**config.mk**
```make
export PLATFORM = ihp-sg13g2
export DESIGN_NAME = lnvd_gpio_frame_rx
export DESIGN_NICKNAME = d
export VERILOG_FILES = /design/src/rtl/lnvd_gpio_frame_rx.sv
export SDC_FILE = /design/constraint.sdc
export NUM_CORES = 1
export LEC_CHECK = 0
export ABC_AREA = 1
export BUFFER_PORTS_ARGS = -buffer_cell sg13g2_buf_2
export CAP_MARGIN = 20
export CORE_ASPECT_RATIO = 0.8
export CORE_MARGIN = 20
export CORE_UTILIZATION = 64
export CTS_CLUSTER_DIAMETER = 50
export DETAILED_ROUTE_END_ITERATION = 8
export PLACE_DENSITY = 0.87
export SETUP_SLACK_MARGIN = 0.3
export SYNTH_ARGS = -nofsm -noshare
export SYNTH_HDL_FRONTEND = slang
export SYNTH_SLANG_ARGS = --single-unit
```
**constraint.sdc**
```tcl
create_clock -name clk -period 2.7 [get_ports clk]
set_input_delay 0.405 -clock clk [delete_from_list [all_inputs] [get_ports clk]]
set_output_delay 0.405 -clock clk [all_outputs]
set_load 0.02 [all_outputs]
```
**src/rtl/lnvd_gpio_frame_rx.sv**
```systemverilog
// Receive end of the LNVD 4-channel parallel link: synchronizes the frame strobe,
// captures one 32-bit frame per strobe rising edge into a FWFT FIFO, and reports status.
module lnvd_gpio_frame_rx #(
  parameter int FIFO_DEPTH = 8,
  parameter int TIMEOUT    = 4096,
  parameter int CNT_W      = 16
) (
  input  logic                          clk,
  input  logic                          reset_n,
  input  logic [31:0]                   gpio_data,
  input  logic                          gpio_strobe,
  output logic [7:0]                    out_ch1,
  output logic [7:0]                    out_ch2,
  output logic [7:0]                    out_ch3,
  output logic [7:0]                    out_ch4,
  output logic                          out_valid,
  input  logic                          out_ready,
  input  logic                          clear_ovf,
  output logic                          overflow,
  output logic [CNT_W-1:0]              frame_count,
  output logic [$clog2(FIFO_DEPTH):0]   fifo_level,
  output logic                          link_up
);

  localparam int AW = $clog2(FIFO_DEPTH);
  localparam int LW = AW + 1;
  localparam int TW = $clog2(TIMEOUT + 1);

  logic          s1, s2, s3;
  logic [2:0]    prime;
  logic [31:0]   d1, d2;
  logic          rise, full, push, pop;
  logic [AW-1:0] wr_ptr, rd_ptr;
  logic [TW-1:0] idle_cnt;
  logic [31:0]   mem [FIFO_DEPTH];
  logic [31:0]   head;

  // prime marks when s3 holds a genuine post-reset sample, so a strobe already
  // high at reset release is not mistaken for a fresh rising edge.
  assign rise = s2 & ~s3 & prime[2];

  assign out_valid = (fifo_level != '0);
  assign full      = (fifo_level == LW'(FIFO_DEPTH));
  assign pop       = out_valid & out_ready;
  assign push      = rise & (~full | pop);

  assign head    = out_valid ? mem[rd_ptr] : '0;
  assign out_ch1 = head[7:0];
  assign out_ch2 = head[15:8];
  assign out_ch3 = head[23:16];
  assign out_ch4 = head[31:24];

  // NOTE: sequential state uses non-blocking assignments so every flop samples
  // pre-edge values; blocking here would collapse the synchronizer stages.
  always_ff @(posedge clk or negedge reset_n) begin
    if (!reset_n) begin
      s1    <= 1'b0;
      s2    <= 1'b0;
      s3    <= 1'b0;
      prime <= '0;
      d1    <= '0;
      d2    <= '0;
    end else begin
      s1    <= gpio_strobe;
      s2    <= s1;
      s3    <= s2;
      prime <= {prime[1:0], 1'b1};
      d1    <= gpio_data;
      d2    <= d1;
    end
  end

  // NOTE: the storage array has no reset; emptiness is tracked by fifo_level and
  // the head is forced to zero while empty, so stale contents are never visible.
  always_ff @(posedge clk) begin
    if (push) mem[wr_ptr] <= d2;
  end

  always_ff @(posedge clk or negedge reset_n) begin
    if (!reset_n) begin
      wr_ptr     <= '0;
      rd_ptr     <= '0;
      fifo_level <= '0;
    end else begin
      if (push) wr_ptr <= wr_ptr + AW'(1);
      if (pop)  rd_ptr <= rd_ptr + AW'(1);
      case ({push, pop})
        2'b10:   fifo_level <= fifo_level + LW'(1);
        2'b01:   fifo_level <= fifo_level - LW'(1);
        default: fifo_level <= fifo_level;
      endcase
    end
  end

  always_ff @(posedge clk or negedge reset_n) begin
    if (!reset_n) begin
      overflow    <= 1'b0;
      frame_count <= '0;
    end else begin
      if (rise & full & ~pop) overflow <= 1'b1;
      else if (clear_ovf)     overflow <= 1'b0;
      if (rise) frame_count <= frame_count + CNT_W'(1);
    end
  end

  // link_up falls on the same edge the idle counter reaches TIMEOUT.
  always_ff @(posedge clk or negedge reset_n) begin
    if (!reset_n) begin
      idle_cnt <= '0;
      link_up  <= 1'b0;
    end else if (rise) begin
      idle_cnt <= '0;
      link_up  <= 1'b1;
    end else if (idle_cnt != TW'(TIMEOUT)) begin
      idle_cnt <= idle_cnt + TW'(1);
      if (idle_cnt == TW'(TIMEOUT - 1)) link_up <= 1'b0;
    end
  end

endmodule

```
==> key figures, run 1 <==
Clock network
  – CTS Hold Bufs: 0
  – CTS H-tree depth: 3
  – CTS max path bufs: 3
  – CTS tree: done
  – Clk sinks: 367
  – Clock transition at the registers of the reported paths: 30 ps
  – CTS Buf Count: 58
  – Root Driver: buf_8
  – Clk Latency, worst-skew pair: 330 ps

Routing
  – Drt first pass iters: 4
  – Vias/cell: 6.00
  – DRC Markers: 0
  – Wire length per cell: 26.4 um
  – Vias: 12300
  – WL final: 54.4 mm
  – Number of routed nets with antenna violations: 0
  – Starting DRT DRC Count: 862

Timing
  – Period minus WS final: 2260 ps
  – Fin crit share: 83.5%
  – Worst Hold Slack: 158 ps
  – Slew HR: 81.6%
  – Worst Tran Pin Value: 462 ps
  – Clk_skew: 12.7 ps
  – Max Clk Rate: 443 MHz
  – RSZ-0062 raised after global routing: yes
  – Fin. max-slew vios: 0
  – Setup TNS: 0 ps
  – Pins over their fanout limit: 0
  – Final setup viols: 0
  – Final hold viol count: 0

Power and ir drop
  – Combinational fraction of design power: 22.5%
  – Seq pwr share: 52.7%
  – Sw Share: 25.1%
  – Pwr dens: 585 nW/um^2
  – VDD IR-drop max: 0.0102 V
  – Leakage: 841 nW
  – NetSw: 5.04 mW
  – Total power: 20.1 mW
  – Clock network fraction of design power: 24.8%
  – Pint: 15.0 mW

Floorplan
  – Initial Utilization: 65.2%
  – Row Count: 49
  – Area of the die: 62800 sq um
  – N_taps: 0
  – Core Area: 43500 sq um
  – Die Wd: 275 um
  – Die height: 228 um
  – Ports: 92

GRT
  – All-Layer GR Usage: 11.2%
  – First-pass GRT wire length: 84.9 mm
  – Initial antenna violation count: 0
  – Metal2 Use GR: 28.5%
  – Metal3 usage: 17.4%
  – Largest net degree at the start of global routing: 9
  – GR Overflow Total: 0
  – Vias in the first global route: 12300
  – Metal4 usage: 0.174%
  – GR peak layer: Metal2

Critical path
  – Data arrival, critical path: 1850 ps
  – CP required: 2300 ps
  – Crit Path Category: flop to output pin
  – Crit-path cells: buf_1, nand2_1, inv_1, buf_1, buf_1, a22oi_1, nand3_1, and3_1, buf_2
  – Crit path top cell by count: buf_1
  – Critical path origin: rd_ptr[0]
  – CP Capture Type: output pin
  – Crit-path slowest cell: dfrbpq_1
  – Startpoint types: flop
  – Delay of the slowest cell on the worst path: 230 ps
  – FF-to-FF Start: fifo_level[1]
  – Critical path endpoint: out_ch4[2]
  – Reg2reg path depth: 11
  – Flop2flop setup slack: 790 ps
  – Capture point of the worst reg-to-reg path: mem[0][10]
  – Crit Path Max Fanout: 8

Layout
  – Storage cell area: 18000 sq um
  – Post-layout nets: 2080
  – # diodes: 0
  – Proportion of layout cells with a drive suffix above 1: 9.37%
  – Area growth, synth to finish: 21.1%
  – Fillers: 1609
  – Util after Layout: 78.9%
  – Multi-input logic area: 9100 sq um

Job
  – Maximum Capacitance Violations: 0

Synthesis
  – Synth unique cells: 26
  – Synth top area cells: dfrbpq_1 63%, o21ai_1 8.3%, nand2_1 7.9%, nand3_1 4.4%, nand2b_1 4.2%
  – Post-synth top cells: 367 x dfrbpq_1, 308 x nand2_1, 260 x o21ai_1
  – Most numerous cell in the Yosys netlist: dfrbpq_1
  – Warnings, synthesis: 1
  – Post-Syn Instances: 1571
  – Post-synth top area share: 63.5%
  – Synthesized area: 28300 sq um
  – Sequential area share after synthesis: 63.5%
  – Synth Register Bits: 367
  – Syn avg cell area: 18.0 sq um
  – Primary FF master, synth: dfrbpq_1
  – Top cell type by total area after synthesis: dfrbpq_1

Placed design
  – # port buffers: 91
  – Detailed Place HPWL: 39.5 mm
  – RD Place Congestion: 0.489

Run status
  – Outcome: finished, final reports clean

Worst hold path
  – Min-delay worst type: input port to flop
## cell families (layout without fill, tap and decap cells)
family	after synthesis	count (layout)	share of synthesized area, %
compound gates	333	333	10.9
xor+xnor	19	19	0.974
buf+inv	174	406	4.40
flops	367	367	63.5
other cells	1	257	0.0256
simple gates	677	677	20.2
## worst max-delay path, delay by kind of cell, from the launching register on
family                 cells  cell delay (ps)
buffers and inverters      5              900
AO/OA/AOI/OAI              1              110
AND/OR/NAND/NOR            3              280
flip-flops                 1              230
## sequential cells by signal, summed over array words and instances, names as in the netlist, 3 cells and up
signal       count
d1              32
d2              32
fifo_level       4
frame_count     16
idle_cnt        13
mem            256
prime            3
rd_ptr           3
wr_ptr           3
## how the worst min path moves through the flow
stage	slack, ps	to	start	cells past startpoint
floorplan	180	d2[0]	d1[0]	0
CTS	130	d1[18]	gpio_data[18]	1
global placement	180	d2[15]	d1[15]	0
global route	110	d1[18]	gpio_data[18]	1
finish	160	s1	gpio_strobe	1
detailed placement	180	d2[0]	d1[0]	0
## through the flow
stage	worst slack [ps]	instance area [sq um]	instances
detailed placement	611	31400	1981
global route	283	34300	2059
global placement	781	31400	1981
floorplan	1330	30200	1827
CTS	399	34300	2057
finish	444	34300	2059
## layout make-up
| type | count | share of cell area, % |
|---|---|---|
| inverters | 68 | 1.08 |
| multi-input cells | 1029 | 26.5 |
| clock buffers | 67 | 8.22 |
| flip-flops and latches | 367 | 52.4 |
| tie cells | 257 | 5.44 |
| repair buffers | 262 | 6.16 |
| clock inverters | 9 | 0.185 |
## metal layers
| metal | wire (um) | vias up |
|---|---|---|
| Metal5 | 0 | - |
| Metal4 | 2430 | 0 |
| Metal3 | 23200 | 414 |
| Metal2 | 28700 | 5706 |
| Metal1 | - | 6228 |
## power groups by stage
stage | Clock [mW] | Combinational [mW] | Sequential (mW)
final | 4.97 | 4.51 | 10.6
after global routing | 5.16 | 5.01 | 10.7
after CTS | 4.98 | 4.47 | 10.6
after detailed placement | 0 | 4.38 | 10.6
after global placement | 0 | 4.15 | 10.5
after floorplan | 0 | 2.98 | 10.4
## repair_timing
action | CTS | global route
endpoints found under the setup margin | 3 | 9
endpoints found under the hold margin | 0 | 0
setup buffers | 0 | 2
resized for setup | 1 | 3
pin swaps | 0 | 1
## cells in the final DEF (no fill, tap or decap)
master,netlist,final
nor2b_1,5,5
a22oi_1,36,36
nor2_1,25,24
buf_8,0,11
xor2_1,5,5
buf_1,50,157
and3_1,33,33
nand3b_1,1,1
inv_1,68,71
inv_4,0,1
nand4_1,4,4
nor2_2,3,4
nor4_1,2,2
nand3_1,138,138
buf_16,0,57
o21ai_1,260,260
nor3_1,15,15
tiehi,1,257
a21o_1,1,1
buf_2,55,103
inv_2,0,5
nand2_1,308,308
nand2_2,4,4
nor3_2,5,5
nor2b_2,2,2
xnor2_1,14,14
a21oi_1,36,36
buf_4,1,1
dfrbpq_1,367,367
nand2b_1,132,132
No activity file was read; power rests on OpenSTA's default activity.
==> inputs of run 2 (changes only) <==
--- a/config.mk
+++ b/config.mk
@@ -10,10 +10,10 @@
 export CAP_MARGIN = 20
 export CORE_ASPECT_RATIO = 0.8
 export CORE_MARGIN = 20
-export CORE_UTILIZATION = 64
+export CORE_UTILIZATION = 54
 export CTS_CLUSTER_DIAMETER = 50
 export DETAILED_ROUTE_END_ITERATION = 8
-export PLACE_DENSITY = 0.87
+export PLACE_DENSITY = 0.78
 export SETUP_SLACK_MARGIN = 0.3
 export SYNTH_ARGS = -nofsm -noshare
 export SYNTH_HDL_FRONTEND = slang
==> constraint.sdc (replaced) <==
create_clock -name clk -period 1.9 [get_ports clk]
set_input_delay 0.285 -clock clk [delete_from_list [all_inputs] [get_ports clk]]
set_output_delay 0.285 -clock clk [all_outputs]
set_load 0.02 [all_outputs]
==> run 2 against run 1 <==
Compared with the run above:
- via count grew 0.19%
- cell count rose by 2.3%
- sequential cell count did not move
- count of clock-buffer cells in the layout fell by 1
- final area grew 5.8%
- clock skew grew 1.9 ps
- largest cell class unchanged
- highest routed layer unchanged
==> key figures, run 2 (synthesis results as in run 1) <==
Layout
  – Area growth, synth to finish: 28.1%
  – Multi-input logic area: 9160 sq um (+0.72%)
  – Largest register FFs: 256 (unchanged)
  – Util after Layout: 70.8% (-8.1 points)
  – Proportion of layout cells with a drive suffix above 1: 16.8% (+7.5 points)
  – Most common cell after layout, fill and taps aside: dfrbpq_1
  – Post-layout nets: 2123 (+2.1%)
  – Top reg by flops: mem
  – # diodes: 0 (unchanged)
  – Fillers: 2154 (+34%)
  – Top flop regs: mem x256, d1 x32, d2 x32
  – Storage cell area: 18000 sq um (about the same)
  – Commonest cells after routing, fill and taps aside: 362 x dfrbpq_1, 300 x nand2_1, 260 x o21ai_1, 257 x tiehi, 138 x nand3_1

Routing
  – DRC Markers: 0 (unchanged)
  – Vias/cell: 5.87 (-2.1%)
  – Starting DRT DRC Count: 695 (-19%)
  – Vias: 12400 (+0.19%)
  – WL final: 55.2 mm (+1.4%)
  – Number of routed nets with antenna violations: 0 (unchanged)
  – Drt first pass iters: 5 (+1)
  – Wire length per cell: 26.2 um (-0.87%)

GRT
  – Initial antenna violation count: 0 (unchanged)
  – All-Layer GR Usage: 9.31% (-1.9 points)
  – First-pass GRT wire length: 82.5 mm (-2.8%)
  – Largest net degree at the start of global routing: 9 (unchanged)
  – Vias in the first global route: 12300 (-0.065%)
  – GR Overflow Total: 0 (unchanged)

Worst hold path
  – Min-delay worst type: input port to flop

Floorplan
  – Ports: 92 (unchanged)
  – Core Area: 51300 sq um (+18%)
  – N_taps: 0 (unchanged)
  – Row Count: 53 (+8.2%)
  – Die Wd: 296 um (+7.6%)
  – Initial Utilization: 55.3% (-9.9 points)
  – Area of the die: 72500 sq um (+15%)
  – Die height: 245 um (+7.3%)

Timing
  – Period minus WS final: 1720 ps
  – Max Clk Rate: 580 MHz
  – Setup TNS: 0 ps (unchanged)
  – Pins over their fanout limit: 0 (unchanged)
  – Worst Hold Slack: 36.7 ps (-121 ps)
  – Clk_skew: 14.5 ps (+1.89 ps)
  – Final hold viol count: 0 (unchanged)
  – Worst Tran Pin Value: 263 ps (-200 ps)
  – Fin. max-slew vios: 0 (unchanged)
  – RSZ-0062 raised after global routing: yes
  – Fin crit share: 90.7%
  – Slew HR: 89.5% (+8.0 points)
  – Final setup viols: 0 (unchanged)

Clock network
  – Clock transition at the registers of the reported paths: 30 ps (about the same)
  – Clk sinks: 367 (unchanged)
  – CTS H-tree depth: 3 (unchanged)
  – CTS Hold Bufs: 0 (unchanged)
  – CTS max path bufs: 3 (unchanged)
  – CTS Buf Count: 58 (unchanged)
  – Clk Latency, worst-skew pair: 330 ps (about the same)
  – Root Driver: buf_8
  – CTS tree: done

Power and ir drop
  – Pwr dens: 828 nW/um^2 (+42%)
  – VDD IR-drop max: 0.0192 V (+88%)
  – Leakage: 1240 nW (+47%)

Critical path
  – CP Capture Type: output pin
  – Crit Path Category: flop to output pin
  – Startpoint types: flop
  – Data arrival, critical path: 1440 ps (-410 ps)
  – Crit Path Max Fanout: 7 (-1)
  – CP required: 1620 ps (-680 ps)

Placed design
  – Detailed Place HPWL: 38.4 mm (-2.7%)
  – # port buffers: 91 (unchanged)
  – RD Place Congestion: 0.508 (+3.9%)

Run status
  – Outcome: finished, final reports clean

Job
  – Maximum Capacitance Violations: 0 (unchanged)
[run 2: final timing paths]
path / end / from / cells after the start / slack [ps]
worst min register to register: d2[11] / d1[11] / 0 / 180
max in group asynchronous: d2[1] / reset_n / 3 / 1120
worst min-delay path: s1 / gpio_strobe / 1 / 40
worst max register to register: mem[3][20] / s2 / 11 / 200
worst max-delay path: out_ch4[7] / rd_ptr[0] / 9 / 180
min in group asynchronous: frame_count[2] / reset_n / 1 / 190
[run 2: worst max-delay path: stages (launching register included)]
cell and delay, ps:
dfrbpq_2 240, buf_8 100, nor2_2 100, buf_8 120, buf_1 90, buf_8 80
a22oi_1 60, nand3_1 50, and3_2 170, buf_8 90
[run 2: stage by stage]
| step | power (mW) | std cells | worst slack, ps | instance area [sq um] |
|---|---|---|---|---|
| floorplan | 19.0 | 1827 | 535 | 30200 |
| finish | 30.0 | 2107 | 177 | 36300 |
| global route | 31.2 | 2107 | 92.5 | 36300 |
| detailed placement | 21.3 | 1989 | 87.0 | 31500 |
| global placement | 21.0 | 1988 | 294 | 31500 |
| CTS | 29.2 | 2075 | 207 | 35000 |
[run 2: report_power, final]
part / switching, mW / total, mW / internal, mW
combinational: 4.05 / 7.96 / 3.91
sequential: 1.01 / 15.1 / 14.1
clock: 2.32 / 7.02 / 4.70
[run 2: repair_timing]
item / 4_1_cts / 5_1_grt
resized for setup: 130 / 183
endpoints found under the setup margin: 174 / 270
setup buffers: 5 / 32
pin swaps: 9 / 24
[run 2: layout make-up]
class,instances,area share (%)
flip-flops and latches,367,49.6
multi-input cells,1029,25.2
repair buffers,305,11.0
clock buffers,66,7.71
tie cells,257,5.14
inverters,68,1.12
clock inverters,15,0.245
[run 2: metal layers]
metal,vias up,global-route usage (%),wire length (um)
Metal1,6327,-,-
Metal2,5713,22.5,29300
Metal3,332,15.2,24000
Metal4,0,0.164,1880
Metal5,-,0,0
==> inputs of run 3 (changes only) <==
--- a/config.mk
+++ b/config.mk
@@ -13,7 +13,7 @@
 export CORE_UTILIZATION = 54
 export CTS_CLUSTER_DIAMETER = 50
 export DETAILED_ROUTE_END_ITERATION = 8
-export PLACE_DENSITY = 0.78
+export PLACE_DENSITY = 0.85
 export SETUP_SLACK_MARGIN = 0.3
 export SYNTH_ARGS = -nofsm -noshare
 export SYNTH_HDL_FRONTEND = slang
==> run 3 against run 2 <==
Compared with the run above:
- global-route usage up 0.87 points
- sequential cell count unchanged
- largest power group unchanged
- highest routed layer is now Metal5
- via count up 6.9%
- total power up 4.7%
- combinational power up 15%
==> key figures, run 3 (synthesis results as in run 1) <==
GRT
  – Metal2 Use GR: 25.2% (+2.6 points)
  – GR Overflow Total: 0 (unchanged)
  – GR peak layer: Metal2
  – Metal3 usage: 16.1% (+0.86 points)
  – All-Layer GR Usage: 10.2% (+0.87 points)
  – Vias in the first global route: 12600 (+2.4%)
  – Metal4 usage: 0.370% (+0.21 points)
  – First-pass GRT wire length: 88.7 mm (+7.5%)
  – Initial antenna violation count: 0 (unchanged)
  – Largest net degree at the start of global routing: 9 (unchanged)

Floorplan
  – Die Wd: 296 um (unchanged)
  – Initial Utilization: 55.3% (unchanged)
  – Area of the die: 72500 sq um (unchanged)
  – N_taps: 0 (unchanged)
  – Row Count: 53 (unchanged)
  – Core Area: 51300 sq um (unchanged)
  – Ports: 92 (unchanged)
  – Die height: 245 um (unchanged)

Critical path
  – Data arrival, critical path: 1480 ps (+40 ps)
  – Crit-path slowest cell: dfrbpq_2
  – Crit Path Category: flop to output pin
  – Crit path top cell by count: buf_8
  – CP required: 1620 ps (about the same)
  – Crit path depth: 7 (-2)
  – CP Capture Type: output pin
  – FF-to-FF Start: fifo_level[0]
  – Delay of the slowest cell on the worst path: 250 ps (about the same)
  – Cell family with most CP delay: simple AND/OR/NAND/NOR gates
  – Flop2flop setup slack: 290 ps (+90 ps)
  – Crit Path Max Fanout: 7 (unchanged)
  – Startpoint types: flop
  – Critical path endpoint: out_ch4[7]
  – Capture point of the worst reg-to-reg path: mem[0][11]
  – Buffer and inverter count on the worst path: 3 (-2)
  – Reg2reg path depth: 12 (+1)
  – Crit-path cells: nor2_2, buf_8, buf_8, a22oi_1, nand3_1, and3_2, buf_8
  – Critical path origin: rd_ptr[0]

Power and ir drop
  – Leakage: 1210 nW (-2.0%)
  – Total power: 31.4 mW (+4.7%)
  – Sw Share: 25.3% (+0.76 points)
  – Pwr dens: 844 nW/um^2 (+2.0%)
  – Combinational fraction of design power: 29.2% (+2.7 points)
  – Seq pwr share: 48.1% (-2.0 points)
  – VDD IR-drop max: 0.0174 V (-9.7%)
  – NetSw: 7.97 mW (+7.9%)
  – Clock network fraction of design power: 22.7% (-0.7 points)
  – Pint: 23.5 mW (+3.6%)

Timing
  – Clk_skew: 11.5 ps (-3.03 ps)
  – Pins over their fanout limit: 0 (unchanged)
  – Fin. max-slew vios: 0 (unchanged)
  – Slew HR: 88.2% (-1.3 points)
  – Worst Hold Slack: 41.2 ps (+4.48 ps)
  – Worst Tran Pin Value: 295 ps (+32.2 ps)
  – Period minus WS final: 1760 ps (+37.6 ps)
  – Max Clk Rate: 568 MHz (-2.1%)
  – Final hold viol count: 0 (unchanged)
  – Final setup viols: 0 (unchanged)
  – Fin crit share: 92.7% (+2.0 points)
  – RSZ-0062 raised after global routing: yes
  – Setup TNS: 0 ps (unchanged)

Routing
  – Vias: 13200 (+6.9%)
  – DRC Markers: 0 (unchanged)
  – WL final: 62.1 mm (+13%)
  – Wire length per cell: 28.7 um (+9.4%)
  – Drt first pass iters: 5 (unchanged)
  – Number of routed nets with antenna violations: 0 (unchanged)
  – Vias/cell: 6.10 (+3.9%)
  – Starting DRT DRC Count: 1016 (+46%)

Clock network
  – CTS Buf Count: 59 (+1.7%)
  – Clk Latency, worst-skew pair: 350 ps (+20 ps)
  – Clock transition at the registers of the reported paths: 30 ps (about the same)
  – Root Driver: buf_8
  – CTS H-tree depth: 3 (unchanged)
  – CTS tree: done
  – Clk sinks: 367 (unchanged)
  – CTS max path bufs: 3 (unchanged)

Job
  – Maximum Capacitance Violations: 0 (unchanged)

Layout
  – Commonest cells after routing, fill and taps aside: 361 x dfrbpq_1, 295 x nand2_1, 260 x o21ai_1, 257 x tiehi, 138 x nand3_1
  – Design Area, Final: 37200 sq um (+2.6%)
  – # diodes: 0 (unchanged)
  – Top flop regs: mem x256, d1 x32, d2 x32
  – Fillers: 2035 (-5.5%)
  – Area growth, synth to finish: 31.5%
  – Most common cell after layout, fill and taps aside: dfrbpq_1
  – Post-layout nets: 2185 (+2.9%)
  – Proportion of layout cells with a drive suffix above 1: 16.7% (-0.14 points)
  – Util after Layout: 72.7% (+1.9 points)
  – Multi-input logic area: 9190 sq um (+0.28%)
  – Storage cell area: 18000 sq um (about the same)
  – Largest register FFs: 256 (unchanged)
  – Top reg by flops: mem

Run status
  – Outcome: finished, final reports clean

Placed design
  – Post-DP Area: 31700 sq um (+0.71%)
  – RD Place Congestion: 0.513 (+0.98%)
  – # port buffers: 91 (unchanged)
  – Detailed Place HPWL: 39.9 mm (+3.9%)

Worst hold path
  – Min-delay worst type: input port to flop
run 3: changes by cell type in the layout (fill, tap and decap cells not counted), moves of 2 or more:
cell / before / now
nand2_2: 12 / 17
nor2_1: 22 / 20
inv_1: 70 / 65
and3_1: 26 / 20
inv_8: 0 / 2
nand2_1: 300 / 295
buf_1: 71 / 112
buf_2: 124 / 118
buf_16: 64 / 69
nor2_2: 6 / 8
dlygate4sd3_1: 0 / 31
buf_8: 67 / 74
buf_4: 45 / 30
and3_2: 7 / 13
run 3: area by class of cell:
class	count	area share, %
Sequential cell	367	48.3
Multi-Input combinational cell	1029	24.7
Timing Repair Buffer	366	13.1
Clock buffer	68	7.58
Tie cell	257	5.01
Inverter	68	1.12
Clock inverter	12	0.234
run 3: worst min-delay path by stage:
stage	startpoint	to	slack (ps)	depth (start not counted)
3_5_place_dp	d1[25]	d2[25]	180	0
2_1_floorplan	d1[0]	d2[0]	180	0
6_report	gpio_data[8]	d1[8]	40	1
4_1_cts	gpio_data[11]	d1[11]	0.3	1
5_1_grt	gpio_data[8]	d1[8]	2	1
3_3_place_gp	d1[0]	d2[0]	180	0
run 3: metal layers:
layer / share of wire [%] / wire [um]
Metal2: 53 / 32700
Metal3: 41 / 25500
Metal4: 6.2 / 3880
Metal5: 0.15 / 94
run 3: power by group through the flow:
stage | clock network (mW) | registers, mW | logic [mW]
after floorplan | 0 | 14.7 | 4.23
after global placement | 0 | 15.0 | 6.17
after detailed placement | 0 | 15.1 | 6.41
after CTS | 7.13 | 15.0 | 8.15
after global routing | 7.44 | 15.3 | 9.88
final | 7.14 | 15.1 | 9.19
run 3: worst reg2reg max path: cells and delay by family (launching register included):
family / cells / stage delay [ps]
AOI/OAI and AO/OA: 1 / 90
DFF: 1 / 180
and+or+nand+nor: 6 / 650
buffers and inverters: 5 / 530
run 3: what timing repair did:
| action | CTS | global route |
|---|---|---|
| pin swaps | 35 | 40 |
| setup buffers | 18 | 35 |
| gates resized for setup | 172 | 92 |
| cloned | 0 | 0 |
| endpoints found under the hold margin | 3 | 28 |
| hold buffers | 3 | 28 |
| setup endpoints to repair | 197 | 208 |
run 3: stage by stage:
step / std cells / setup slack [ps]
4_1_cts: 2104 / 219
2_1_floorplan: 1827 / 535
6_report: 2167 / 139
5_1_grt: 2167 / 29.4
3_3_place_gp: 2003 / 294
3_5_place_dp: 2003 / 182
